This design was run with modified .lib files in place of the original ASAP7 PDK's. Gate delays, capacitances and power were changed (see the excerpt below), so these are not the results of the original ASAP7. The PDK's .lef, .gds and wire RC files are unchanged.

==> src/rtl/config_tx_sched_if.sv <==
// Host request, register-bank write port and serializer handshake of config_tx_sched.
// The master side is the host/serializer environment, the slave side is the sequencer.
interface config_tx_sched_if;
    logic        HOST_REQ;
    logic [2:0]  HOST_ADDR;
    logic [7:0]  HOST_DATA;
    logic        HOST_ACK;
    logic        REFRESH_EN;
    logic        ERR_CLR;
    logic        WE_A;
    logic [2:0]  ADD_A;
    logic [7:0]  DAT_A;
    logic        TX_START;
    logic        TX_END;
    logic        BUSY;
    logic        ERR;
    logic [15:0] TX_COUNT;

    modport master (
        output HOST_REQ, HOST_ADDR, HOST_DATA, REFRESH_EN, ERR_CLR, TX_END,
        input  HOST_ACK, WE_A, ADD_A, DAT_A, TX_START, BUSY, ERR, TX_COUNT
    );

    modport slave (
        input  HOST_REQ, HOST_ADDR, HOST_DATA, REFRESH_EN, ERR_CLR, TX_END,
        output HOST_ACK, WE_A, ADD_A, DAT_A, TX_START, BUSY, ERR, TX_COUNT
    );
endinterface

==> src/rtl/config_tx_sched.sv <==
// Configuration-path sequencer: arbitrates host register writes against a periodic
// refresh, drives the serializer START level and supervises completion with timeout/retry.
module config_tx_sched #(
    parameter int REFRESH_CYCLES = 4800000,
    parameter int TIMEOUT_CYCLES = 480000,
    parameter int GAP_CYCLES     = 48,
    parameter int MAX_RETRY      = 2
) (
    input  logic             CLOCK,
    input  logic             RESET,
    config_tx_sched_if.slave bus
);
    localparam int RFW = $clog2(REFRESH_CYCLES);
    localparam int TOW = $clog2(TIMEOUT_CYCLES);
    localparam int GPW = $clog2(GAP_CYCLES);
    localparam int RTW = $clog2(MAX_RETRY + 32'sd2);

    localparam logic [RFW-1:0] REFRESH_LAST = RFW'(REFRESH_CYCLES - 32'sd1);
    localparam logic [RFW-1:0] REFRESH_PRE  = RFW'(REFRESH_CYCLES - 32'sd2);
    // WAIT_END ends once the counter would reach TIMEOUT_CYCLES-1, so START
    // (ARM + WAIT_END) is high for exactly TIMEOUT_CYCLES cycles.
    localparam logic [TOW-1:0] TIMEOUT_LAST = TOW'(TIMEOUT_CYCLES - 32'sd2);
    localparam logic [GPW-1:0] GAP_LAST     = GPW'(GAP_CYCLES - 32'sd1);
    localparam logic [RTW-1:0] RETRY_MAX    = RTW'(MAX_RETRY);

    typedef enum logic [2:0] {
        S_IDLE     = 3'd0,
        S_WRITE    = 3'd1,
        S_ARM      = 3'd2,
        S_WAIT_END = 3'd3,
        S_GAP      = 3'd4
    } state_e;

    state_e          state_q, state_d;
    logic            end_q, end_d;
    logic            end_prev_q, end_prev_d;
    logic            end_edge_s;
    logic [RFW-1:0]  refresh_tmr_q, refresh_tmr_d;
    logic            refresh_due_q, refresh_due_d;
    logic [TOW-1:0]  tmo_q, tmo_d;
    logic [GPW-1:0]  gap_q, gap_d;
    logic [RTW-1:0]  retry_q, retry_d;
    logic            retry_pend_q, retry_pend_d;
    logic            err_q, err_d;
    logic [15:0]     tx_count_q, tx_count_d;
    logic            we_a_q, we_a_d;
    logic            host_ack_q, host_ack_d;
    logic            tx_start_q, tx_start_d;
    logic            busy_q, busy_d;
    logic [2:0]      add_a_q, add_a_d;
    logic [7:0]      dat_a_q, dat_a_d;
    logic            tx_ok_s, tx_retry_s, tx_abort_s;

    assign end_edge_s = end_q & ~end_prev_q;

    // State register
    always_ff @(posedge CLOCK) begin
        if (RESET) begin
            state_q <= S_IDLE;
        end else begin
            state_q <= state_d;
        end
    end

    // Next-state logic and transmission outcome strobes
    always_comb begin
        state_d    = state_q;
        tx_ok_s    = 1'b0;
        tx_retry_s = 1'b0;
        tx_abort_s = 1'b0;
        case (state_q)
            S_IDLE: begin
                if (bus.HOST_REQ) begin
                    state_d = S_WRITE;
                end else if (refresh_due_q) begin
                    state_d = S_ARM;
                end else begin
                    state_d = S_IDLE;
                end
            end
            S_WRITE: state_d = S_ARM;
            S_ARM:   state_d = S_WAIT_END;
            S_WAIT_END: begin
                // A completion edge in the timeout cycle still counts as success.
                if (end_edge_s) begin
                    tx_ok_s = 1'b1;
                    state_d = S_GAP;
                end else if (tmo_q == TIMEOUT_LAST) begin
                    state_d = S_GAP;
                    if (retry_q < RETRY_MAX) begin
                        tx_retry_s = 1'b1;
                    end else begin
                        tx_abort_s = 1'b1;
                    end
                end else begin
                    state_d = S_WAIT_END;
                end
            end
            S_GAP: begin
                if (gap_q == GAP_LAST) begin
                    state_d = retry_pend_q ? S_ARM : S_IDLE;
                end else begin
                    state_d = S_GAP;
                end
            end
            default: state_d = S_IDLE;
        endcase
    end

    // Output decode from the next state, so every output is a flop
    always_comb begin
        we_a_d     = (state_d == S_WRITE);
        host_ack_d = (state_d == S_WRITE);
        tx_start_d = (state_d == S_ARM) || (state_d == S_WAIT_END);
        busy_d     = (state_d != S_IDLE);
        if (state_d == S_WRITE) begin
            add_a_d = bus.HOST_ADDR;
            dat_a_d = bus.HOST_DATA;
        end else begin
            add_a_d = add_a_q;
            dat_a_d = dat_a_q;
        end
    end

    // Counters, refresh timer, retry bookkeeping and sticky error
    always_comb begin
        end_d         = bus.TX_END;
        end_prev_d    = end_q;
        refresh_tmr_d = refresh_tmr_q;
        refresh_due_d = refresh_due_q;
        if (!bus.REFRESH_EN) begin
            refresh_tmr_d = {RFW{1'b0}};
            refresh_due_d = 1'b0;
        end else begin
            if (tx_ok_s) begin
                refresh_tmr_d = {RFW{1'b0}};
            end else if (refresh_tmr_q != REFRESH_LAST) begin
                refresh_tmr_d = refresh_tmr_q + RFW'(32'd1);
            end else begin
                refresh_tmr_d = refresh_tmr_q;
            end
            // Due is raised only on the step into saturation so an abort does not re-trigger it.
            if (state_q == S_ARM) begin
                refresh_due_d = 1'b0;
            end else if (!tx_ok_s && (refresh_tmr_q == REFRESH_PRE)) begin
                refresh_due_d = 1'b1;
            end else begin
                refresh_due_d = refresh_due_q;
            end
        end

        if (state_q == S_ARM) begin
            tmo_d = {TOW{1'b0}};
        end else if (state_q == S_WAIT_END) begin
            tmo_d = tmo_q + TOW'(32'd1);
        end else begin
            tmo_d = tmo_q;
        end

        if ((state_q == S_GAP) && (gap_q != GAP_LAST)) begin
            gap_d = gap_q + GPW'(32'd1);
        end else begin
            gap_d = {GPW{1'b0}};
        end

        retry_d      = retry_q;
        retry_pend_d = retry_pend_q;
        if (tx_retry_s) begin
            retry_d      = retry_q + RTW'(32'd1);
            retry_pend_d = 1'b1;
        end else if (tx_ok_s || tx_abort_s) begin
            retry_d      = {RTW{1'b0}};
            retry_pend_d = 1'b0;
        end else begin
            retry_d      = retry_q;
            retry_pend_d = retry_pend_q;
        end

        if (tx_abort_s) begin
            err_d = 1'b1;
        end else if (bus.ERR_CLR) begin
            err_d = 1'b0;
        end else begin
            err_d = err_q;
        end

        if (tx_ok_s) begin
            tx_count_d = tx_count_q + 16'd1;
        end else begin
            tx_count_d = tx_count_q;
        end
    end

    // Datapath and output registers
    always_ff @(posedge CLOCK) begin
        if (RESET) begin
            end_q         <= 1'b0;
            end_prev_q    <= 1'b0;
            refresh_tmr_q <= {RFW{1'b0}};
            refresh_due_q <= 1'b0;
            tmo_q         <= {TOW{1'b0}};
            gap_q         <= {GPW{1'b0}};
            retry_q       <= {RTW{1'b0}};
            retry_pend_q  <= 1'b0;
            err_q         <= 1'b0;
            tx_count_q    <= 16'd0;
            we_a_q        <= 1'b0;
            host_ack_q    <= 1'b0;
            tx_start_q    <= 1'b0;
            busy_q        <= 1'b0;
            add_a_q       <= 3'd0;
            dat_a_q       <= 8'd0;
        end else begin
            end_q         <= end_d;
            end_prev_q    <= end_prev_d;
            refresh_tmr_q <= refresh_tmr_d;
            refresh_due_q <= refresh_due_d;
            tmo_q         <= tmo_d;
            gap_q         <= gap_d;
            retry_q       <= retry_d;
            retry_pend_q  <= retry_pend_d;
            err_q         <= err_d;
            tx_count_q    <= tx_count_d;
            we_a_q        <= we_a_d;
            host_ack_q    <= host_ack_d;
            tx_start_q    <= tx_start_d;
            busy_q        <= busy_d;
            add_a_q       <= add_a_d;
            dat_a_q       <= dat_a_d;
        end
    end

    assign bus.WE_A     = we_a_q;
    assign bus.HOST_ACK = host_ack_q;
    assign bus.TX_START = tx_start_q;
    assign bus.BUSY     = busy_q;
    assign bus.ADD_A    = add_a_q;
    assign bus.DAT_A    = dat_a_q;
    assign bus.ERR      = err_q;
    assign bus.TX_COUNT = tx_count_q;
endmodule

==> src/flat_wrapper.sv <==
// flat-port wrapper written by rule: the top's interface ports become plain ports
module config_tx_sched_flat 
#(
    parameter int REFRESH_CYCLES = 4800000,
    parameter int TIMEOUT_CYCLES = 480000,
    parameter int GAP_CYCLES     = 48,
    parameter int MAX_RETRY      = 2
)
  (CLOCK, RESET, bus_HOST_REQ, bus_HOST_ADDR, bus_HOST_DATA, bus_REFRESH_EN, bus_ERR_CLR, bus_TX_END, bus_HOST_ACK, bus_WE_A, bus_ADD_A, bus_DAT_A, bus_TX_START, bus_BUSY, bus_ERR, bus_TX_COUNT);
  config_tx_sched_if bus_i ();
  input  logic CLOCK;
  input  logic RESET;
  input wire logic [$bits(bus_i.HOST_REQ)-1:0] bus_HOST_REQ;
  input wire logic [$bits(bus_i.HOST_ADDR)-1:0] bus_HOST_ADDR;
  input wire logic [$bits(bus_i.HOST_DATA)-1:0] bus_HOST_DATA;
  input wire logic [$bits(bus_i.REFRESH_EN)-1:0] bus_REFRESH_EN;
  input wire logic [$bits(bus_i.ERR_CLR)-1:0] bus_ERR_CLR;
  input wire logic [$bits(bus_i.TX_END)-1:0] bus_TX_END;
  output wire logic [$bits(bus_i.HOST_ACK)-1:0] bus_HOST_ACK;
  output wire logic [$bits(bus_i.WE_A)-1:0] bus_WE_A;
  output wire logic [$bits(bus_i.ADD_A)-1:0] bus_ADD_A;
  output wire logic [$bits(bus_i.DAT_A)-1:0] bus_DAT_A;
  output wire logic [$bits(bus_i.TX_START)-1:0] bus_TX_START;
  output wire logic [$bits(bus_i.BUSY)-1:0] bus_BUSY;
  output wire logic [$bits(bus_i.ERR)-1:0] bus_ERR;
  output wire logic [$bits(bus_i.TX_COUNT)-1:0] bus_TX_COUNT;
  assign bus_i.HOST_REQ = bus_HOST_REQ;
  assign bus_i.HOST_ADDR = bus_HOST_ADDR;
  assign bus_i.HOST_DATA = bus_HOST_DATA;
  assign bus_i.REFRESH_EN = bus_REFRESH_EN;
  assign bus_i.ERR_CLR = bus_ERR_CLR;
  assign bus_i.TX_END = bus_TX_END;
  assign bus_HOST_ACK = bus_i.HOST_ACK;
  assign bus_WE_A = bus_i.WE_A;
  assign bus_ADD_A = bus_i.ADD_A;
  assign bus_DAT_A = bus_i.DAT_A;
  assign bus_TX_START = bus_i.TX_START;
  assign bus_BUSY = bus_i.BUSY;
  assign bus_ERR = bus_i.ERR;
  assign bus_TX_COUNT = bus_i.TX_COUNT;
  config_tx_sched #(.REFRESH_CYCLES(REFRESH_CYCLES), .TIMEOUT_CYCLES(TIMEOUT_CYCLES), .GAP_CYCLES(GAP_CYCLES), .MAX_RETRY(MAX_RETRY)) u_core (.CLOCK(CLOCK), .RESET(RESET), .bus(bus_i));
endmodule
==> config.mk <==
export PLATFORM = asap7
export DESIGN_NAME = config_tx_sched_flat
export DESIGN_NICKNAME = d
export VERILOG_FILES = /design/src/rtl/config_tx_sched_if.sv /design/src/rtl/config_tx_sched.sv /design/src/flat_wrapper.sv
export SDC_FILE = /design/constraint.sdc
export NUM_CORES = 1
export LEC_CHECK = 0
export BC_NLDM_LIB_FILES = /design/modified/asap7sc7p5t_AO_RVT_FF_nldm_211120.lib /design/modified/asap7sc7p5t_INVBUF_RVT_FF_nldm_220122.lib /design/modified/asap7sc7p5t_OA_RVT_FF_nldm_211120.lib /design/modified/asap7sc7p5t_SIMPLE_RVT_FF_nldm_211120.lib /design/modified/asap7sc7p5t_SEQ_RVT_FF_nldm_220123.lib
export BUFFER_PORTS_ARGS = -buffer_cell BUFx4_ASAP7_75t_R
export CAP_MARGIN = 20
export CORE_ASPECT_RATIO = 0.6
export CORE_MARGIN = 2.5
export CORE_UTILIZATION = 45
export CORNER = BC
export DETAILED_ROUTE_END_ITERATION = 6
export PLACE_DENSITY_LB_ADDON = 0.08
export SETUP_SLACK_MARGIN = 10.0
export SYNTH_ARGS = -nofsm -noshare
export SYNTH_HDL_FRONTEND = slang
export SYNTH_SLANG_ARGS = --single-unit
==> constraint.sdc <==
# times in ps, capacitances in fF
create_clock -name CLOCK -period 170 [get_ports CLOCK]
set_clock_uncertainty 10 [all_clocks]
set_input_delay 8.5 -clock CLOCK [delete_from_list [all_inputs] [get_ports CLOCK]]
set_output_delay 8.5 -clock CLOCK [all_outputs]
set_load 1 [all_outputs]
==> asap7_excerpts/config.mk <==
# Some lines of asap7/config.mk
# The design's config.mk overrides what is set with ?=.
export DONT_USE_CELLS          = *x1p*_ASAP7* *xp*_ASAP7*
export DONT_USE_CELLS          += SDF* ICG*
export IO_PLACER_H             ?= M4
export IO_PLACER_V             ?= M5
export MIN_ROUTING_LAYER       ?= M2
export MIN_CLK_ROUTING_LAYER   ?= M4
export MAX_ROUTING_LAYER       ?= M7
==> asap7_excerpts/tech.lef <==
# Some lines of asap7/lef/asap7_tech_1x_201209.lef
LAYER M1
  TYPE ROUTING ;
  DIRECTION VERTICAL ;
  PITCH 0.036 ;
  WIDTH 0.018 ;
END M1
LAYER M2
  TYPE ROUTING ;
  DIRECTION HORIZONTAL ;
  WIDTH 0.018 ;
  PITCH 0.045 0.036 ;
END M2
LAYER M3
  TYPE ROUTING ;
  DIRECTION VERTICAL ;
  PITCH 0.036 ;
  WIDTH 0.018 ;
END M3
LAYER M4
  TYPE ROUTING ;
  DIRECTION HORIZONTAL ;
  PITCH 0.048 ;
  WIDTH 0.024 ;
END M4
LAYER M5
  TYPE ROUTING ;
  DIRECTION VERTICAL ;
  PITCH 0.048 ;
  WIDTH 0.024 ;
END M5
LAYER M6
  TYPE ROUTING ;
  DIRECTION HORIZONTAL ;
  PITCH 0.064 ;
  WIDTH 0.032 ;
END M6
LAYER M7
  TYPE ROUTING ;
  DIRECTION VERTICAL ;
  PITCH 0.064 ;
  WIDTH 0.032 ;
  TYPE ROUTING ;
  DIRECTION VERTICAL ;
END M7
# Some lines of asap7/lef/asap7sc7p5t_28_R_1x_220121a.lef
SITE asap7sc7p5t
  CLASS CORE ;
  SIZE 0.054 BY 0.270 ;
END asap7sc7p5t
==> asap7_excerpts/setRC.tcl <==
# Some lines of asap7/setRC.tcl
# Resistance in kohm and capacitance in fF, per um of wire. Final timing uses extracted values instead.
set_layer_rc -layer M2 -resistance 4.62311E-02 -capacitance 1.84542E-01
set_layer_rc -layer M3 -resistance 3.63251E-02 -capacitance 1.53955E-01
set_layer_rc -layer M4 -resistance 2.03083E-02 -capacitance 1.89434E-01
set_layer_rc -layer M5 -resistance 1.93005E-02 -capacitance 1.71593E-01
set_layer_rc -layer M6 -resistance 1.18619E-02 -capacitance 1.76146E-01
set_layer_rc -layer M7 -resistance 1.25311E-02 -capacitance 1.47030E-01
set_wire_rc -signal -resistance 3.23151E-02 -capacitance 1.73323E-01
set_wire_rc -clock -resistance 5.13971E-02 -capacitance 1.44549E-01
==> asap7_excerpts/modified/cells.lib <==
/* modified .lib (not the original values) */
/* An excerpt, not the whole library; the values are the modified ones that the flow read. Cells:
   for some kinds of gate, the type with the most instances after synthesis (run 1). It also covers
   part of the worst setup path after layout (run 1). Some of that path's arcs have their delay
   table, with only the index points near the path's slews and loads. The other tables are samples,
   cut to their first index points. Units and nominal conditions, the same in each file, are given
   once. Everything else is left out. */
/* /design/modified/asap7sc7p5t_AO_RVT_FF_nldm_211120.lib (modified) */
library (asap7sc7p5t_AO_RVT_FF_nldm_211120) {
  delay_model : table_lookup;
  capacitive_load_unit (1,ff);
  leakage_power_unit : "1pW";
  time_unit : "1ps";
  voltage_unit : "1V";
  nom_voltage : 0.77;
  lu_table_template (delay_template_7x7_x1) {
    variable_1 : input_net_transition;
    variable_2 : total_output_net_capacitance;
  }
  cell (AOI21x1_ASAP7_75t_R) {
    area : 0.11664;
    leakage_power () {
      value : 83.2164;
    }
    pin (Y) {
      direction : output;
      function : "(!A1 * !B) + (!A2 * !B)";
      timing () {
        related_pin : "A1";
        timing_sense : negative_unate;
        timing_type : combinational;
        cell_rise (delay_template_7x7_x1) {
          index_1 ("5, 10, 20");
          index_2 ("0.36, 0.72");
          values ( \
            "4.23738, 4.9731", \
            "4.90493, 5.72283", \
            "5.81824, 6.76002" \
          );
        }
      }
    }
    pin (A1) {
      direction : input;
      capacitance : 0.94224;
    }
    pin (A2) {
      direction : input;
      capacitance : 0.828225;
    }
    pin (B) {
      direction : input;
      capacitance : 0.943631;
    }
  }
}
/* /design/modified/asap7sc7p5t_INVBUF_RVT_FF_nldm_220122.lib (modified) */
library (asap7sc7p5t_INVBUF_RVT_FF_nldm_211120) {
  lu_table_template (delay_template_7x7_x1) {
    variable_1 : input_net_transition;
    variable_2 : total_output_net_capacitance;
  }
  cell (BUFx2_ASAP7_75t_R) {
    area : 0.0729;
    leakage_power () {
      value : 190.483;
    }
    pin (Y) {
      direction : output;
      function : "A";
    }
    pin (A) {
      direction : input;
      capacitance : 0.502027;
    }
  }
  cell (BUFx3_ASAP7_75t_R) {
    area : 0.08748;
    pin (Y) {
      direction : output;
      function : "A";
      timing () {
        related_pin : "A";
        timing_sense : positive_unate;
        timing_type : combinational;
        cell_fall (delay_template_7x7_x1) {
          index_1 ("10, 20, 40");
          index_2 ("1.44, 2.88");
          values ( \
            "12.4103, 13.8607", \
            "15.1861, 16.6332", \
            "19.3112, 20.8742" \
          );
        }
      }
    }
    pin (A) {
      direction : input;
      capacitance : 0.603356;
    }
  }
  cell (INVx1_ASAP7_75t_R) {
    area : 0.04374;
    leakage_power () {
      value : 33.2685;
    }
    pin (Y) {
      direction : output;
      function : "!A";
      timing () {
        related_pin : "A";
        timing_sense : negative_unate;
        timing_type : combinational;
        cell_rise (delay_template_7x7_x1) {
          index_1 ("5, 10, 20");
          index_2 ("0.72, 1.44");
          values ( \
            "4.89066, 6.75026", \
            "6.28242, 8.33379", \
            "8.25202, 10.9769" \
          );
        }
      }
    }
    pin (A) {
      direction : input;
      capacitance : 0.50595;
    }
  }
}
/* /design/modified/asap7sc7p5t_OA_RVT_FF_nldm_211120.lib (modified) */
library (asap7sc7p5t_OA_RVT_FF_nldm_211120) {
  lu_table_template (delay_template_7x7_x1) {
    variable_1 : input_net_transition;
    variable_2 : total_output_net_capacitance;
  }
  cell (OA211x2_ASAP7_75t_R) {
    area : 0.11664;
    leakage_power () {
      value : 170.299;
    }
    pin (Y) {
      direction : output;
      function : "(A1 * B * C) + (A2 * B * C)";
    }
    pin (A1) {
      direction : input;
      capacitance : 0.584459;
    }
    pin (A2) {
      direction : input;
      capacitance : 0.616053;
    }
    pin (B) {
      direction : input;
      capacitance : 0.471978;
    }
    pin (C) {
      direction : input;
      capacitance : 0.483042;
    }
  }
  cell (OAI21x1_ASAP7_75t_R) {
    area : 0.11664;
    pin (Y) {
      direction : output;
      function : "(!A1 * !A2) + (!B)";
      timing () {
        related_pin : "A2";
        timing_sense : negative_unate;
        timing_type : combinational;
        cell_rise (delay_template_7x7_x1) {
          index_1 ("5, 10, 20");
          index_2 ("0.72, 1.44");
          values ( \
            "6.32667, 7.88533", \
            "7.30146, 8.88224", \
            "8.81651, 10.6222" \
          );
        }
      }
    }
    pin (A1) {
      direction : input;
      capacitance : 1.33835;
    }
    pin (A2) {
      direction : input;
      capacitance : 1.16523;
    }
    pin (B) {
      direction : input;
      capacitance : 1.4892;
    }
  }
}
/* /design/modified/asap7sc7p5t_SIMPLE_RVT_FF_nldm_211120.lib (modified) */
library (asap7sc7p5t_SIMPLE_RVT_FF_nldm_250407) {
  lu_table_template (delay_template_7x7) {
    variable_1 : input_net_transition;
    variable_2 : total_output_net_capacitance;
  }
  power_lut_template (power_template_7x7) {
    variable_1 : input_transition_time;
    variable_2 : total_output_net_capacitance;
  }
  cell (AND3x1_ASAP7_75t_R) {
    area : 0.08748;
    cell_leakage_power : 92.8545;
    leakage_power () {
      value : 92.8545;
    }
    pin (Y) {
      direction : output;
      function : "(A * B * C)";
      timing () {
        related_pin : "C";
        timing_sense : positive_unate;
        timing_type : combinational;
        cell_rise (delay_template_7x7) {
          index_1 ("5, 10, 20");
          index_2 ("0.72, 1.44, 2.88");
          values ( \
            "12.1654, 14.015, 17.176", \
            "12.6408, 14.4871, 17.6498", \
            "13.4918, 15.3442, 18.5155" \
          );
        }
      }
    }
    pin (A) {
      direction : input;
      capacitance : 0.699055;
    }
    pin (B) {
      direction : input;
      capacitance : 0.655318;
    }
    pin (C) {
      direction : input;
      capacitance : 0.690596;
    }
  }
  cell (NAND2x1_ASAP7_75t_R) {
    area : 0.08748;
    cell_leakage_power : 151.157;
    leakage_power () {
      value : 151.157;
    }
    pin (Y) {
      direction : output;
      function : "(!A) + (!B)";
      timing () {
        related_pin : "A";
        timing_sense : negative_unate;
        timing_type : combinational;
        cell_rise (delay_template_7x7) {
          index_1 ("5, 10");
          index_2 ("0.72, 1.44");
          values ( \
            "8.53043, 10.7329", \
            "10.3334, 12.549" \
          );
        }
      }
      internal_power () {
        related_pin : "B";
        rise_power (power_template_7x7) {
          index_1 ("5, 10, 20");
          index_2 ("0.72, 1.44");
          values ( \
            "0.207194, 0.22653", \
            "0.188973, 0.205749", \
            "0.182531, 0.192567" \
          );
        }
      }
    }
    pin (A) {
      direction : input;
      capacitance : 0.863184;
    }
    pin (B) {
      direction : input;
      capacitance : 0.86444;
    }
  }
  cell (NOR2x1_ASAP7_75t_R) {
    area : 0.08748;
    cell_leakage_power : 76.6077;
    leakage_power () {
      value : 76.6077;
    }
    pin (Y) {
      direction : output;
      function : "(!A * !B)";
      timing () {
        related_pin : "A";
        timing_sense : negative_unate;
        timing_type : combinational;
        cell_rise (delay_template_7x7) {
          index_1 ("5, 10, 20");
          index_2 ("0.72, 1.44");
          values ( \
            "5.01103, 6.40619", \
            "5.91112, 7.35081", \
            "7.07073, 8.78723" \
          );
        }
      }
    }
    pin (A) {
      direction : input;
      capacitance : 0.958707;
    }
    pin (B) {
      direction : input;
      capacitance : 0.971687;
    }
  }
  cell (OR3x1_ASAP7_75t_R) {
    area : 0.08748;
    cell_leakage_power : 82.2716;
    leakage_power () {
      value : 82.2716;
    }
    pin (Y) {
      direction : output;
      function : "(A) + (B) + (C)";
      internal_power () {
        related_pin : "C";
        rise_power (power_template_7x7) {
          index_1 ("5, 10, 20");
          index_2 ("0.72, 1.44, 2.88");
          values ( \
            "0.202949, 0.20959, 0.215041", \
            "0.197897, 0.203178, 0.209433", \
            "0.193157, 0.19788, 0.2037" \
          );
        }
      }
    }
    pin (A) {
      direction : input;
      capacitance : 0.575252;
    }
    pin (B) {
      direction : input;
      capacitance : 0.539605;
    }
    pin (C) {
      direction : input;
      capacitance : 0.568716;
    }
  }
  cell (OR5x1_ASAP7_75t_R) {
    area : 0.11664;
    pin (Y) {
      direction : output;
      function : "(A) + (B) + (C) + (D) + (E)";
      timing () {
        related_pin : "C";
        timing_sense : positive_unate;
        timing_type : combinational;
        cell_fall (delay_template_7x7) {
          index_1 ("5, 10, 20, 40");
          index_2 ("2.88, 5.76, 11.52");
          values ( \
            "25.1257, 30.7316, 40.454", \
            "25.7462, 31.3531, 41.0754", \
            "26.9273, 32.535, 42.2611", \
            "29.1434, 34.7744, 44.5153" \
          );
        }
      }
      timing () {
        related_pin : "E";
        timing_sense : positive_unate;
        timing_type : combinational;
        cell_fall (delay_template_7x7) {
          index_1 ("5, 10, 20");
          index_2 ("0.72, 1.44");
          values ( \
            "20.7955, 22.891", \
            "21.347, 23.4373", \
            "22.3069, 24.3989" \
          );
        }
      }
    }
    pin (A) {
      direction : input;
      capacitance : 0.499259;
    }
    pin (B) {
      direction : input;
      capacitance : 0.459781;
    }
    pin (C) {
      direction : input;
      capacitance : 0.458017;
    }
    pin (D) {
      direction : input;
      capacitance : 0.458374;
    }
    pin (E) {
      direction : input;
      capacitance : 0.494251;
    }
  }
  cell (XNOR2x2_ASAP7_75t_R) {
    area : 0.16038;
    cell_leakage_power : 316.448;
    leakage_power () {
      value : 316.448;
    }
    pin (Y) {
      direction : output;
      function : "(A * B) + (!A * !B)";
      timing () {
        related_pin : "A";
        timing_sense : non_unate;
        timing_type : combinational;
        cell_rise (delay_template_7x7) {
          index_1 ("5, 10");
          index_2 ("1.44, 2.88, 5.76");
          values ( \
            "17.625, 19.5523, 23.0125", \
            "18.6071, 20.539, 23.9957" \
          );
        }
      }
    }
    pin (A) {
      direction : input;
      capacitance : 0.790035;
    }
    pin (B) {
      direction : input;
      capacitance : 0.740468;
    }
  }
}
/* /design/modified/asap7sc7p5t_SEQ_RVT_FF_nldm_220123.lib (modified) */
library (asap7sc7p5t_SEQ_RVT_FF_nldm_220123) {
  lu_table_template (delay_template_7x7) {
    variable_1 : input_net_transition;
    variable_2 : total_output_net_capacitance;
  }
  power_lut_template (passive_power_template_7x1) {
    variable_1 : input_transition_time;
  }
  cell (DFFHQNx1_ASAP7_75t_R) {
    area : 0.2916;
    leakage_power () {
      value : 161.247;
    }
    pin (QN) {
      direction : output;
      function : "IQN";
      timing () {
        related_pin : "CLK";
        timing_sense : non_unate;
        timing_type : rising_edge;
        cell_fall (delay_template_7x7) {
          index_1 ("10, 20, 40");
          index_2 ("0.72, 1.44, 2.88");
          values ( \
            "35.7708, 39.5561, 45.6807", \
            "38.6487, 42.4351, 48.5532", \
            "42.8168, 46.5916, 52.7083" \
          );
        }
      }
    }
    pin (CLK) {
      direction : input;
      capacitance : 0.51679;
      internal_power () {
        when : "(!D * !QN)";
        fall_power (passive_power_template_7x1) {
          index_1 ("5, 10");
          values ( \
            "0.489058, 0.485111" \
          );
        }
      }
    }
    pin (D) {
      direction : input;
      capacitance : 0.615136;
    }
    ff (IQN,IQNN) {
      clocked_on : "CLK";
      next_state : "!D";
    }
  }
}
The following results are with the modified .lib, not the original.
# ---- After elaboration in Yosys (flattened, before gate mapping)
# Cells that the tools add are included.
dict set report totals {
  regBits 88
  input_bits 17
  wordCells 74
}
dict set report classes {
  add_sub_neg 5
  n_lt_le_gt_ge 1
  eq_ne 12
  n_mux 23
  n_bitwise 4
  reduce_logical 13
}
# cell count
set ops {}
lappend ops {{$add A23 B1 Y23 const B} 1}
lappend ops {{$eq A23 B23 Y1 const B} 1}
lappend ops {{$ne A23 B23 Y1 const B} 1}
lappend ops {{$add A19 B1 Y19 const B} 1}
lappend ops {{$eq A19 B19 Y1 const B} 1}
lappend ops {{$add A16 B1 Y16 const B} 1}
lappend ops {{$pmux W3 S5} 1}
lappend ops {{$mux W1} 14}
lappend ops {{$eq A3 B2 Y1 const B} 4}
lappend ops {{$mux W3} 4}
lappend ops {{$mux W2} 4}
lappend ops {{$add A6 B1 Y6 const B} 1}
lappend ops {{$eq A3 B1 Y1 const B} 2}
lappend ops {{$eq A6 B6 Y1 const B} 1}
lappend ops {{$ne A6 B6 Y1 const B} 1}
lappend ops {{$reduce_or A3 Y1} 2}
lappend ops {{$reduce_bool A2 Y1} 2}
lappend ops {{$reduce_or A2 Y1} 2}
lappend ops {{$eq A3 B3 Y1 const B} 1}
lappend ops {{$logic_not A3 Y1} 1}
lappend ops {{$not A1 Y1} 3}
lappend ops {{$reduce_bool A3 Y1} 1}
lappend ops {{$add A2 B1 Y2 const B} 1}
lappend ops {{$logic_and A1 B1 Y1} 2}
lappend ops {{4 further kinds} 5}

# ---- Logic depth before layout (Yosys ltp)
# Gate-level depths: netlist (run 1).
dict set report logic_depth {
  depth_word 8
  ltp_mapped 8
  ltp_nobuf 5
}

# ---- Worst setup path after synthesis (run 1)
# No wires, ideal clock.
dict set report synth_timing {
  path_kind {flip-flop to flip-flop}
  startpoint {reg u_core.tmo_q[4]}
  endpoint {reg u_core.tmo_q[16]}
  setup_ps 15.6
  arrival_ps 165.3
  path_slack_ps -21.0
  path_stages_with_launch 7
  n_path_buf 1
  period_less_slack_ps 191.0
  cell_sequence {DFFHQNx1 OR5x1 OR5x1 OR5x1 BUFx3 XOR2x2 AND2x4}
}
dict set report synth_via {
  elab_chain_len 1
}
# element line_no
set synth_lines {}
lappend synth_lines {{start, declared} config_tx_sched.sv:40} ;# logic [TOW-1:0] tmo_q, tmo_d;
lappend synth_lines {{start signal, assigned} config_tx_sched.sv:201} ;# tmo_q <= {TOW{1'b0}};
lappend synth_lines {{start signal, assigned} config_tx_sched.sv:218} ;# tmo_q <= tmo_d;
lappend synth_lines {{$add A19 B1 Y19} config_tx_sched.sv:155} ;# tmo_d = tmo_q + TOW'(32'd1);
# No other way between the ends.
# A chain may end at the register's enable or synchronous reset.

# ---- Final worst setup path (run 1)
dict set report layout_timing {
  startpoint {reg u_core.tmo_q[7]}
  endpoint {reg u_core.tmo_q[18]}
}
# The elaborated chain is that of the path after synthesis.

# ---- Cells and area after synthesis (run 1), for the excerpt's cell types
# cell count total_area_um2
set synth_cell_usage {}
lappend synth_cell_usage {DFFHQNx1 87 25.369}
lappend synth_cell_usage {INVx1 50 2.187}
lappend synth_cell_usage {NAND2x1 36 3.149}
lappend synth_cell_usage {OR3x1 36 3.149}
lappend synth_cell_usage {AND3x1 35 3.062}
lappend synth_cell_usage {OA211x2 26 3.033}
lappend synth_cell_usage {OAI21x1 26 3.033}
lappend synth_cell_usage {BUFx2 21 1.531}
lappend synth_cell_usage {OR5x1 13 1.516}
lappend synth_cell_usage {NOR2x1 8 0.700}
lappend synth_cell_usage {XNOR2x2 6 0.962}
lappend synth_cell_usage {AOI21x1 5 0.583}
lappend synth_cell_usage {BUFx3 5 0.437}
lappend synth_cell_usage {{other types (18)} 89 9.696}
lappend synth_cell_usage {total 443 58.407}

# ---- Worst setup path after layout (run 1), arc by arc
# Extracted parasitics: loads include the wires, and delays are computed at the effective capacitance, not at the whole load.
dict set report layout_path_start {
  path_kind {flip-flop to flip-flop}
  launch_clock_arrival_ps 41.4
}
# cell pins edge_in_out input_wire_delay_ps in_slew_ps fanout load_cap_fF arc_delay_ps out_arrival_ps
set layout_path_arcs {}
lappend layout_path_arcs {DFFHQNx1 CLK->QN rise->fall 0.0 16.4 2 1.37 41.0 82.4}
lappend layout_path_arcs {OR5x1 E->Y fall->fall 0.1 17.9 2 1.32 23.8 106.3}
lappend layout_path_arcs {OR5x1 A->Y fall->fall 0.1 9.7 3 2.36 21.1 127.5}
lappend layout_path_arcs {OR5x1 C->Y fall->fall 0.5 13.9 3 3.00 26.3 154.2}
lappend layout_path_arcs {BUFx3 A->Y fall->fall 0.4 16.0 3 2.57 15.1 169.7}
lappend layout_path_arcs {OAI21x1 A2->Y fall->rise 0.2 7.2 1 0.77 6.8 176.7}
lappend layout_path_arcs {AND3x1 C->Y rise->rise 0.1 9.4 1 0.72 12.6 189.3}
dict set report layout_path_end {
  arrival_ps 189.4
  required_time_ps 194.6
  path_slack_ps 5.3
}

The following results are with the modified .lib, not the original.
==> results.py, run 1 <==
metrics = {
    "sta": {
        "hold_ws_ps": 1.103,
        "worst_pin_slew_ps": 48.95,
        "worst_slack_ps": 5.275,
        "finalSetupViolations": 0,
        "hold_viol": 0,
        "drv_slew": 0,
        "final.setup.tns_ps": 0,
        "rsz0062_at_grt": "yes",
        "fin_crit_sh": 0.9690,
        "max_freq_mhz": 6071,
        "fin_crit_ps": 164.7,
        "relSlewSlack": 0.8470,
    },
    "synth": {
        "synth_area_leaders": "DFFHQNx1, NAND2x1, OR3x1",
        "synthArstFlopShare": 0,
        "synth.avg_cell_area_um2": 0.1318,
        "syn_nets": 460,
        "synth_ff_type": "DFFHQNx1",
        "synth.distinct_cells": 31,
        "synthesis.instances": 443,
        "synth_area_um2": 58.41,
        "ys_warn_count": 1,
        "ys_ff_latch": 87,
        "synth_seq_area_share": 0.4343,
        "yosys.area.top_type": "DFFHQNx1",
        "synth_top_area_frac": 0.4343,
    },
    "cts": {
        "ctsRootBufferMaster": "BUFx4",
        "path_clk_slew_ps": 17,
        "clockBufferDepth": 2,
        "clkLatencyLatePin_ps": 42,
        "cts_tree": "built",
        "cts_max_level": 3,
        "clkSinkCount": 87,
        "numCtsBuffers": 9,
    },
    "die": {
        "die_h_um": 13.82,
        "start_util": 0.4768,
        "core_area_um2": 122.5,
        "num_rows": 31,
        "fp.dieArea_um2": 272.4,
        "floorplan.die.width_um": 19.71,
        "io_pins": 49,
    },
    "detailed_routing": {
        "ant_nets": 0,
        "viasPerCell": 6.788,
        "drtIter0Drc": 103,
        "vias": 4514,
        "first_pass_iters": 4,
        "wl_um": 1260,
        "avgRoutedWirePerCell_um": 1.895,
        "drc": 0,
    },
    "global_route": {
        "grt_pass1_vias": 3939,
        "m4_usage": 0.02937,
        "grt_overflow_total": 0,
        "use_m2": 0.1555,
        "top_usage_layer": "M2",
        "grt_pass1_wl_um": 1985,
        "globalRouteTotalUtil": 0.05519,
        "grt_max_degree": 23,
        "gr-usage-m3": 0.07867,
    },
    "place": {
        "place_ws_ps": -2.955,
        "gp_congestion": 0.5507,
        "port_buffers": 48,
        "place_hpwl_um": 911.3,
    },
    "layout": {
        "layout-drive-gt1-share": 0.4577,
        "final_cell_mix": "DFFHQNx1, BUFx3, BUFx4",
        "antenna_cells": 0,
        "finalNetCount": 617,
        "final_common_cell": "DFFHQNx1",
        "area_growth_pct": 28.68,
        "postLayoutCoreUtil": 0.6136,
        "fillers": 618,
    },
    "critical_path": {
        "critPathArrivalTime_ps": 189,
        "crit_path_end_kind": "flip-flop",
        "crit_slowest_cell": "DFFHQNx1",
        "critPathBufInv": 1,
        "critPathLaunchType": "flip-flop",
        "crit_fanout": 3,
        "path_cells": "OR5x1 > OR5x1 > OR5x1 > BUFx3 > OAI21x1 > AND3x1",
        "critPathTopFamily": "simple AND/OR/NAND/NOR gates",
        "critPathRequiredTime_ps": 195,
        "crit_top_cell": "OR5x1",
        "cpPeakStageDelay_ps": 41,
        "critical_path_class": "flip-flop to flip-flop",
    },
    "run_status": {
        "status": "finished clean",
    },
    "power": {
        "vdd_drop_max_uv": 3941,
        "p_leak_nw": 84.71,
        "p_per_area_mw_per_mm2": 14340,
    },
    "flow_run": {
        "cap_violations": 0,
    },
    "worst_hold_path": {
        "hold_path.class": "primary input to flip-flop",
    },
}
==> cells by family after synthesis <==
group                     count (synthesis)  synth area share
AOI/OAI and AO/OA                        74            0.1475
xor gates and xnor gates                 14           0.03919
buffers and inverters                    77           0.07214
DFF                                      87            0.4343
and+or+nand+nor                         191            0.3068
==> per-stage QoR <==
step                      power, mW  instances  cell area, um^2
after floorplan              0.6472        443            59.01
after global placement       0.6963        589            68.93
after detailed placement     0.6969        589            68.93
after CTS                     1.082        657            74.29
after global routing          1.119        665            75.16
final                         1.078        665            75.16
==> final cells by class <==
cell class | count | area (um^2) | area share
clock buffer | 10 | 1.021 | 0.01358
clock inverter | 4 | 0.3499 | 0.004656
inverter | 51 | 2.245 | 0.02987
multi-input combinational | 279 | 29.09 | 0.3870
sequential | 87 | 25.37 | 0.3375
tap | 62 | 1.808 | 0.02405
timing repair buffer | 172 | 15.28 | 0.2033
==> cell usage after synthesis (all sizes together), types with 2 or more instances <==
cell	count
NOR3	4
AOI21	5
INV	51
OR2	16
AO32	3
NAND2	36
XOR2	5
OR3	37
AND2	17
AND5	2
OAI21	26
BUF	26
OA211	26
OR4	22
AND3	35
XNOR2	9
NOR2	8
DFFHQN	87
AO21	3
OR5	13
OA21	8
==> worst min-delay path, delay by kind of cell <==
kind                   cells  cell delay, ps
buffers and inverters      4              52
AOI/OAI and AO/OA          1               5
==> registers in the layout (all words and copies together) (netlist names), 2 cells and up <==
| name | flops |
|---|---|
| u_core.tmo_q | 19 |
| u_core.bus.DAT_A | 8 |
| u_core.gap_q | 6 |
| u_core.bus.TX_COUNT | 16 |
| u_core.state_q | 2 |
| u_core.retry_q | 2 |
| u_core.bus.ADD_A | 3 |
| u_core.refresh_tmr_q | 23 |
==> layer usage <==
layer	wire [um]	share of wire
M3	459	0.36
M7	0	0
M2	624	0.50
M5	13	0.010
M6	0	0
M4	163	0.13
==> timing repair <==
item,in CTS,in global routing
pin swaps,3,11
cloned,0,1
hold buffers,51,0
resized for setup,0,9
setup endpoints to repair,5,24
setup buffers,3,8
endpoints found under the hold margin,37,0
==> report_power, final <==
part	internal, mW	switching (mW)
registers	0.532	0.0102
clock network	0.121	0.253
logic	0.0847	0.0769
total	0.738	0.340
==> final timing paths <==
kind	start	endpoint	slack [ps]	cells after the start
worst max-delay path	u_core.tmo_q[7]	u_core.tmo_q[18]	5	6
worst min-delay path	RESET	u_core.bus.ERR	1	5
worst max register to register	u_core.tmo_q[7]	u_core.tmo_q[18]	5	6
worst min register to register	u_core.refresh_tmr_q[14]	u_core.refresh_tmr_q[14]	28	1
(Power assumes the default switching activity.)
==> run 2: changes to the inputs <==
--- a/config.mk
+++ b/config.mk
@@ -5,9 +5,9 @@
 export SDC_FILE = /design/constraint.sdc
 export NUM_CORES = 1
 export LEC_CHECK = 0
+export ABC_AREA = 1
 export BC_NLDM_LIB_FILES = /design/modified/asap7sc7p5t_AO_RVT_FF_nldm_211120.lib /design/modified/asap7sc7p5t_INVBUF_RVT_FF_nldm_220122.lib /design/modified/asap7sc7p5t_OA_RVT_FF_nldm_211120.lib /design/modified/asap7sc7p5t_SIMPLE_RVT_FF_nldm_211120.lib /design/modified/asap7sc7p5t_SEQ_RVT_FF_nldm_220123.lib
 export BUFFER_PORTS_ARGS = -buffer_cell BUFx4_ASAP7_75t_R
-export CAP_MARGIN = 20
 export CORE_ASPECT_RATIO = 0.6
 export CORE_MARGIN = 2.5
 export CORE_UTILIZATION = 45
The following results are with the modified .lib, not the original.
==> run 2 against run 1 <==
The run now ends with hold timing unresolved. Clock-buffer cell count down 1. Core utilization about the same. Critical endpoint is now u_core.tmo_q[8]. Critical path depth up 1. Synthesized area up 4.6%. Maximum frequency up 3.1%. First-iteration DRC count down 20%.
==> results.py, run 2 <==
metrics = {
    "global_route": {
        "globalRouteTotalUtil": 0.05446,
        "grt_max_degree": 22,
        "grt_pass1_wl_um": 2036,
        "grt_overflow_total": 0,
        "grt_pass1_vias": 4263,
    },
    "synth": {
        "syn_nets": 506,
        "synth_seq_area_share": 0.4151,
        "ys_ff_latch": 87,
        "synthesis.instances": 489,
        "synth.avg_cell_area_um2": 0.1250,
        "yosys.area.top_type": "DFFHQNx1",
        "synth_ff_type": "DFFHQNx1",
        "synth_area_um2": 61.12,
        "synth.most_common_cell": "INVx1",
        "synth_top_cells_by_count": "INVx1, DFFHQNx1, AND3x1, NOR2x1, OA21x2",
        "synth_area_leaders": "DFFHQNx1, OA21x2, AND3x1",
        "synth_top_area_frac": 0.4151,
        "ys_warn_count": 1,
        "synthArstFlopShare": 0,
        "synth.distinct_cells": 36,
    },
    "cts": {
        "clockBufferDepth": 2,
        "ctsRootBufferMaster": "BUFx4",
        "clkSinkCount": 87,
        "cts_tree": "built",
        "clkLatencyLatePin_ps": 43,
        "cts_max_level": 3,
        "numCtsBuffers": 9,
        "path_clk_slew_ps": 19,
    },
    "place": {
        "port_buffers": 48,
        "place_hpwl_um": 909.6,
        "place_ws_ps": -4.522,
        "place_inst": 615,
        "gp_congestion": 0.5399,
        "place_area_um2": 69.40,
    },
    "critical_path": {
        "crit_fanout": 5,
        "critPathLaunchType": "flip-flop",
        "critPathTopFamily": "flip-flops",
        "critical_path_class": "flip-flop to flip-flop",
        "path_cells": "BUFx6f > BUFx3 > AND3x1 > NOR2x1 > BUFx6f > OA21x2 > OA21x2",
        "critPathArrivalTime_ps": 185,
        "critPathBufInv": 3,
        "crit_path_end_kind": "flip-flop",
        "crit_slowest_cell": "DFFHQNx2",
        "critPathRequiredTime_ps": 196,
        "regToRegSetupSlack_ps": 10,
        "cpPeakStageDelay_ps": 53,
    },
    "detailed_routing": {
        "ant_nets": 0,
        "drtIter0Drc": 82,
        "wl_m2_um": 600,
        "wl_um": 1276,
        "wl_m4_um": 89,
        "avgRoutedWirePerCell_um": 1.746,
        "viasPerCell": 6.408,
        "drc": 0,
        "vias": 4684,
        "routed-wl-m3_um": 549,
        "first_pass_iters": 4,
    },
    "sta": {
        "fin_crit_ps": 159.7,
        "rsz0062_at_grt": "yes",
        "final.setup.tns_ps": 0,
        "finalSetupViolations": 0,
        "worst_slack_ps": 10.27,
        "drv_slew": 0,
        "relSlewSlack": 0.8141,
        "worst_pin_slew_ps": 59.49,
        "hold_viol": 15,
        "fin_crit_sh": 0.9396,
        "hold_ws_ps": -26.89,
        "max_freq_mhz": 6260,
    },
    "worst_hold_path": {
        "hold_path.class": "primary input to flip-flop",
    },
    "power": {
        "vdd_drop_max_uv": 4746,
        "p_leak_nw": 80.55,
        "p_per_area_mw_per_mm2": 14790,
        "power.total_mw": 1.173,
    },
    "layout": {
        "layout-drive-gt1-share": 0.4423,
        "largest_reg_flops": 23,
        "final_cell_mix": "INVx1, DFFHQNx1, BUFx2",
        "fillers": 686,
        "largest_register": "u_core.refresh_tmr_q",
        "stdcell_area_um2": 79.34,
        "finalNetCount": 679,
        "final-instance-count-excl-fill": 731,
        "multiInputGateArea_um2": 31.00,
        "ff_latch_area_um2": 25.41,
        "antenna_cells": 0,
        "postLayoutCoreUtil": 0.6139,
        "area_growth_pct": 29.82,
        "final_common_cell": "INVx1",
    },
    "die": {
        "fp.dieArea_um2": 281.2,
        "io_pins": 49,
        "start_util": 0.4729,
        "core_area_um2": 129.2,
        "floorplan.die.width_um": 20.05,
        "num_rows": 32,
        "die_h_um": 14.03,
    },
    "run_status": {
        "violations": "hold timing",
        "status": "finished, violations left",
    },
    "flow_run": {
        "cap_violations": 0,
    },
}
==> run 2: changes by cell type in the layout (fill, tap and decap cells not counted), moves of 18 or more <==
| cell | delta |
|---|---|
| OA21x2 | +40 |
| NOR2x1 | +38 |
| INVx1 | +37 |
| OR3x1 | -36 |
| OA211x2 | -23 |
| OAI21x1 | -21 |
| BUFx3 | -19 |
| BUFx2 | +18 |
==> run 2: layer usage <==
layer / global-route usage / part of all wire / up-vias
M7: 0 / 0 / -
M2: 0.1343 / 0.47 / 2507
M3: 0.09740 / 0.43 / 183
M1: - / - / 1955
M4: 0.01896 / 0.070 / 39
M6: 0 / 0 / 0
M5: 0.01397 / 0.028 / 0
==> run 2: power breakdown <==
part           internal, mW  leakage, nW  switching [mW]  total, mW
Sequential            0.539         15.4         0.00857      0.547
Clock                 0.116         1.91           0.270      0.386
Combinational         0.125         63.2           0.115      0.240
Total                 0.780         80.6           0.394       1.17
==> run 2: final cells by class <==
cell class,count,area share
clock buffer,9,0.01158
multi-input combinational,297,0.3907
clock inverter,7,0.009739
sequential,87,0.3203
inverter,96,0.05605
tap,64,0.02352
timing repair buffer,171,0.1882
==> run 2: final timing paths <==
path | startpoint | endpoint | cells after the start
worst max-delay path | u_core.state_q[2] | u_core.tmo_q[8] | 7
worst min-delay path | RESET | u_core.bus.BUSY | 2
worst max register to register | u_core.state_q[2] | u_core.tmo_q[8] | 7
worst min register to register | u_core.gap_q[5] | u_core.gap_q[5] | 1
==> run 2: kinds of logic after synthesis <==
family,synth area share
xor gates and xnor gates,0.01050
and+or+nand+nor,0.2748
AOI/OAI and AO/OA,0.2128
DFF,0.4151
buffers and inverters,0.08683
==> run 2: worst register-to-register path: stages (launching register included) <==
cell      delay [ps]
DFFHQNx2          53
BUFx6f            16
BUFx3             13
AND3x1            11
NOR2x1            11
BUFx6f            14
OA21x2            13
OA21x2            12
==> run 2: what timing repair did <==
action | 4_1_cts | 5_1_grt
setup buffers | 3 | 24
resized for setup | 1 | 14
hold buffers | 73 | 2
hold endpoints to repair | 52 | 17
pin swaps | 3 | 10
endpoints found under the setup margin | 17 | 42
==> run 3: changes to the inputs <==
--- a/config.mk
+++ b/config.mk
@@ -8,7 +8,7 @@
 export ABC_AREA = 1
 export BC_NLDM_LIB_FILES = /design/modified/asap7sc7p5t_AO_RVT_FF_nldm_211120.lib /design/modified/asap7sc7p5t_INVBUF_RVT_FF_nldm_220122.lib /design/modified/asap7sc7p5t_OA_RVT_FF_nldm_211120.lib /design/modified/asap7sc7p5t_SIMPLE_RVT_FF_nldm_211120.lib /design/modified/asap7sc7p5t_SEQ_RVT_FF_nldm_220123.lib
 export BUFFER_PORTS_ARGS = -buffer_cell BUFx4_ASAP7_75t_R
-export CORE_ASPECT_RATIO = 0.6
+export CORE_ASPECT_RATIO = 0.7
 export CORE_MARGIN = 2.5
 export CORE_UTILIZATION = 45
 export CORNER = BC
The following results are with the modified .lib, not the original.
==> run 3 against run 2 <==
The run now ends clean. Combinational power fell by 4%. Via count down 3.6%. Cell area fell by 2.2%. Core utilization down 2.2 points. Clock-buffer cell count is the same. Sequential power barely moved. Die area fell by 0.70%.
==> results.py, run 3 (synthesis results as in run 2) <==
metrics = {
    "run_status": {
        "status": "finished clean",
    },
    "critical_path": {
        "critPathRequiredTime_ps": 195,
        "critPathLaunchType": "flip-flop",
        "critPathArrivalTime_ps": 183,
        "crit_path_end_kind": "flip-flop",
        "crit_fanout": 5,
        "critical_path_class": "flip-flop to flip-flop",
    },
    "sta": {
        "hold_viol": 0,
        "final.setup.tns_ps": 0,
        "worst_pin_slew_ps": 53.64,
        "hold_ws_ps": 3.253,
        "finalSetupViolations": 0,
        "fin_crit_sh": 0.9321,
        "drv_slew": 0,
        "worst_slack_ps": 11.54,
        "max_freq_mhz": 6311,
        "fin_crit_ps": 158.5,
        "relSlewSlack": 0.8324,
        "rsz0062_at_grt": "yes",
    },
    "layout": {
        "largest_register": "u_core.refresh_tmr_q",
        "stdcell_area_um2": 77.62,
        "postLayoutCoreUtil": 0.5919,
        "fillers": 658,
        "layout-drive-gt1-share": 0.4172,
        "largest_reg_flops": 23,
        "ff_latch_area_um2": 25.40,
        "final_common_cell": "INVx1",
        "final-instance-count-excl-fill": 710,
        "multiInputGateArea_um2": 30.91,
        "antenna_cells": 0,
        "final_cell_mix": "INVx1, DFFHQNx1, BUFx2",
        "area_growth_pct": 27.00,
        "finalNetCount": 652,
    },
    "power": {
        "p_seq_frac": 0.462,
        "switchingPower_mw": 0.4039,
        "swShare": 0.3417,
        "power_frac_clock": 0.343,
        "p_comb_frac": 0.195,
        "p_per_area_mw_per_mm2": 15230,
        "p_leak_nw": 74.85,
        "vdd_drop_max_uv": 5570,
        "power.total_mw": 1.182,
        "p_int_mw": 0.7782,
    },
    "place": {
        "gp_congestion": 0.5472,
        "place_hpwl_um": 907.8,
        "place_ws_ps": 5.828,
        "place_inst": 626,
        "place_area_um2": 70.13,
        "port_buffers": 48,
    },
    "global_route": {
        "gr-usage-m3": 0.09484,
        "grt_max_degree": 21,
        "m4_usage": 0.02528,
        "grt_pass1_wl_um": 2000,
        "grt_pass1_vias": 4264,
        "top_usage_layer": "M2",
        "globalRouteTotalUtil": 0.05385,
        "use_m2": 0.1318,
        "grt_overflow_total": 0,
    },
    "detailed_routing": {
        "ant_nets": 0,
        "routed-wl-m3_um": 527,
        "avgRoutedWirePerCell_um": 1.734,
        "vias": 4515,
        "drc": 0,
        "viasPerCell": 6.359,
        "first_pass_iters": 2,
        "wl_m4_um": 104,
        "wl_m2_um": 578,
        "drtIter0Drc": 91,
        "wl_um": 1231,
    },
    "cts": {
        "clkSinkCount": 87,
        "path_clk_slew_ps": 19,
        "clockBufferDepth": 2,
        "clkLatencyLatePin_ps": 44,
        "cts_max_level": 3,
        "ctsRootBufferMaster": "BUFx4",
        "cts_tree": "built",
        "numCtsBuffers": 9,
    },
    "die": {
        "fp.dieArea_um2": 279.2,
        "num_rows": 35,
        "die_h_um": 14.75,
        "core_area_um2": 131.1,
        "io_pins": 49,
        "floorplan.die.width_um": 18.93,
        "start_util": 0.4660,
    },
    "worst_hold_path": {
        "hold_path.class": "primary input to flip-flop",
    },
    "flow_run": {
        "cap_violations": 0,
    },
}
-- run 3: power by group through the flow --
stage / Combinational (mW) / Clock, mW / Sequential [mW]
3_5_place_dp: 0.204 / 0 / 0.567
6_report: 0.230 / 0.406 / 0.546
5_1_grt: 0.244 / 0.435 / 0.547
3_3_place_gp: 0.204 / 0 / 0.567
4_1_cts: 0.230 / 0.415 / 0.547
2_1_floorplan: 0.130 / 0 / 0.569
-- run 3: area by class of cell --
cell class	instances	share of cell area
multi-input cells	297	0.3982
flip-flops and latches	87	0.3272
repair buffers	144	0.1628
inverters	96	0.05691
well taps	70	0.02630
clock inverters	7	0.01672
clock buffers	9	0.01183
-- run 3: metal layers --
metal	share of wire	vias up
M3	0.43	189
M4	0.084	23
M5	0.016	0
M2	0.47	2402
M7	0	-
M6	0	0
M1	-	1901
-- run 3: path summary, 6_finish.rpt --
path	start	to	slack, ps	cells past startpoint
setup / recovery	u_core.state_q[0]	u_core.tmo_q[16]	12	7
hold / removal	bus_HOST_REQ	u_core.bus.WE_A	3	5
setup reg to reg	u_core.state_q[0]	u_core.tmo_q[16]	12	7
hold reg to reg	u_core.gap_q[5]	u_core.gap_q[5]	23	1
-- run 3: timing repair --
item,CTS,global route
hold buffers,59,0
resized for setup,0,6
setup buffers,2,7
pin swaps,0,3
hold endpoints to repair,52,0
endpoints found under the setup margin,2,23
-- run 3: worst max-delay path, cell delays in order, from the launching register on --
cell,delay [ps]
DFFHQNx2,50
NOR2x2,10
NAND2x2,12
OR4x2,23
OR4x1,21
NOR2x2,10
OAI21x1,7
AOI21x1,6
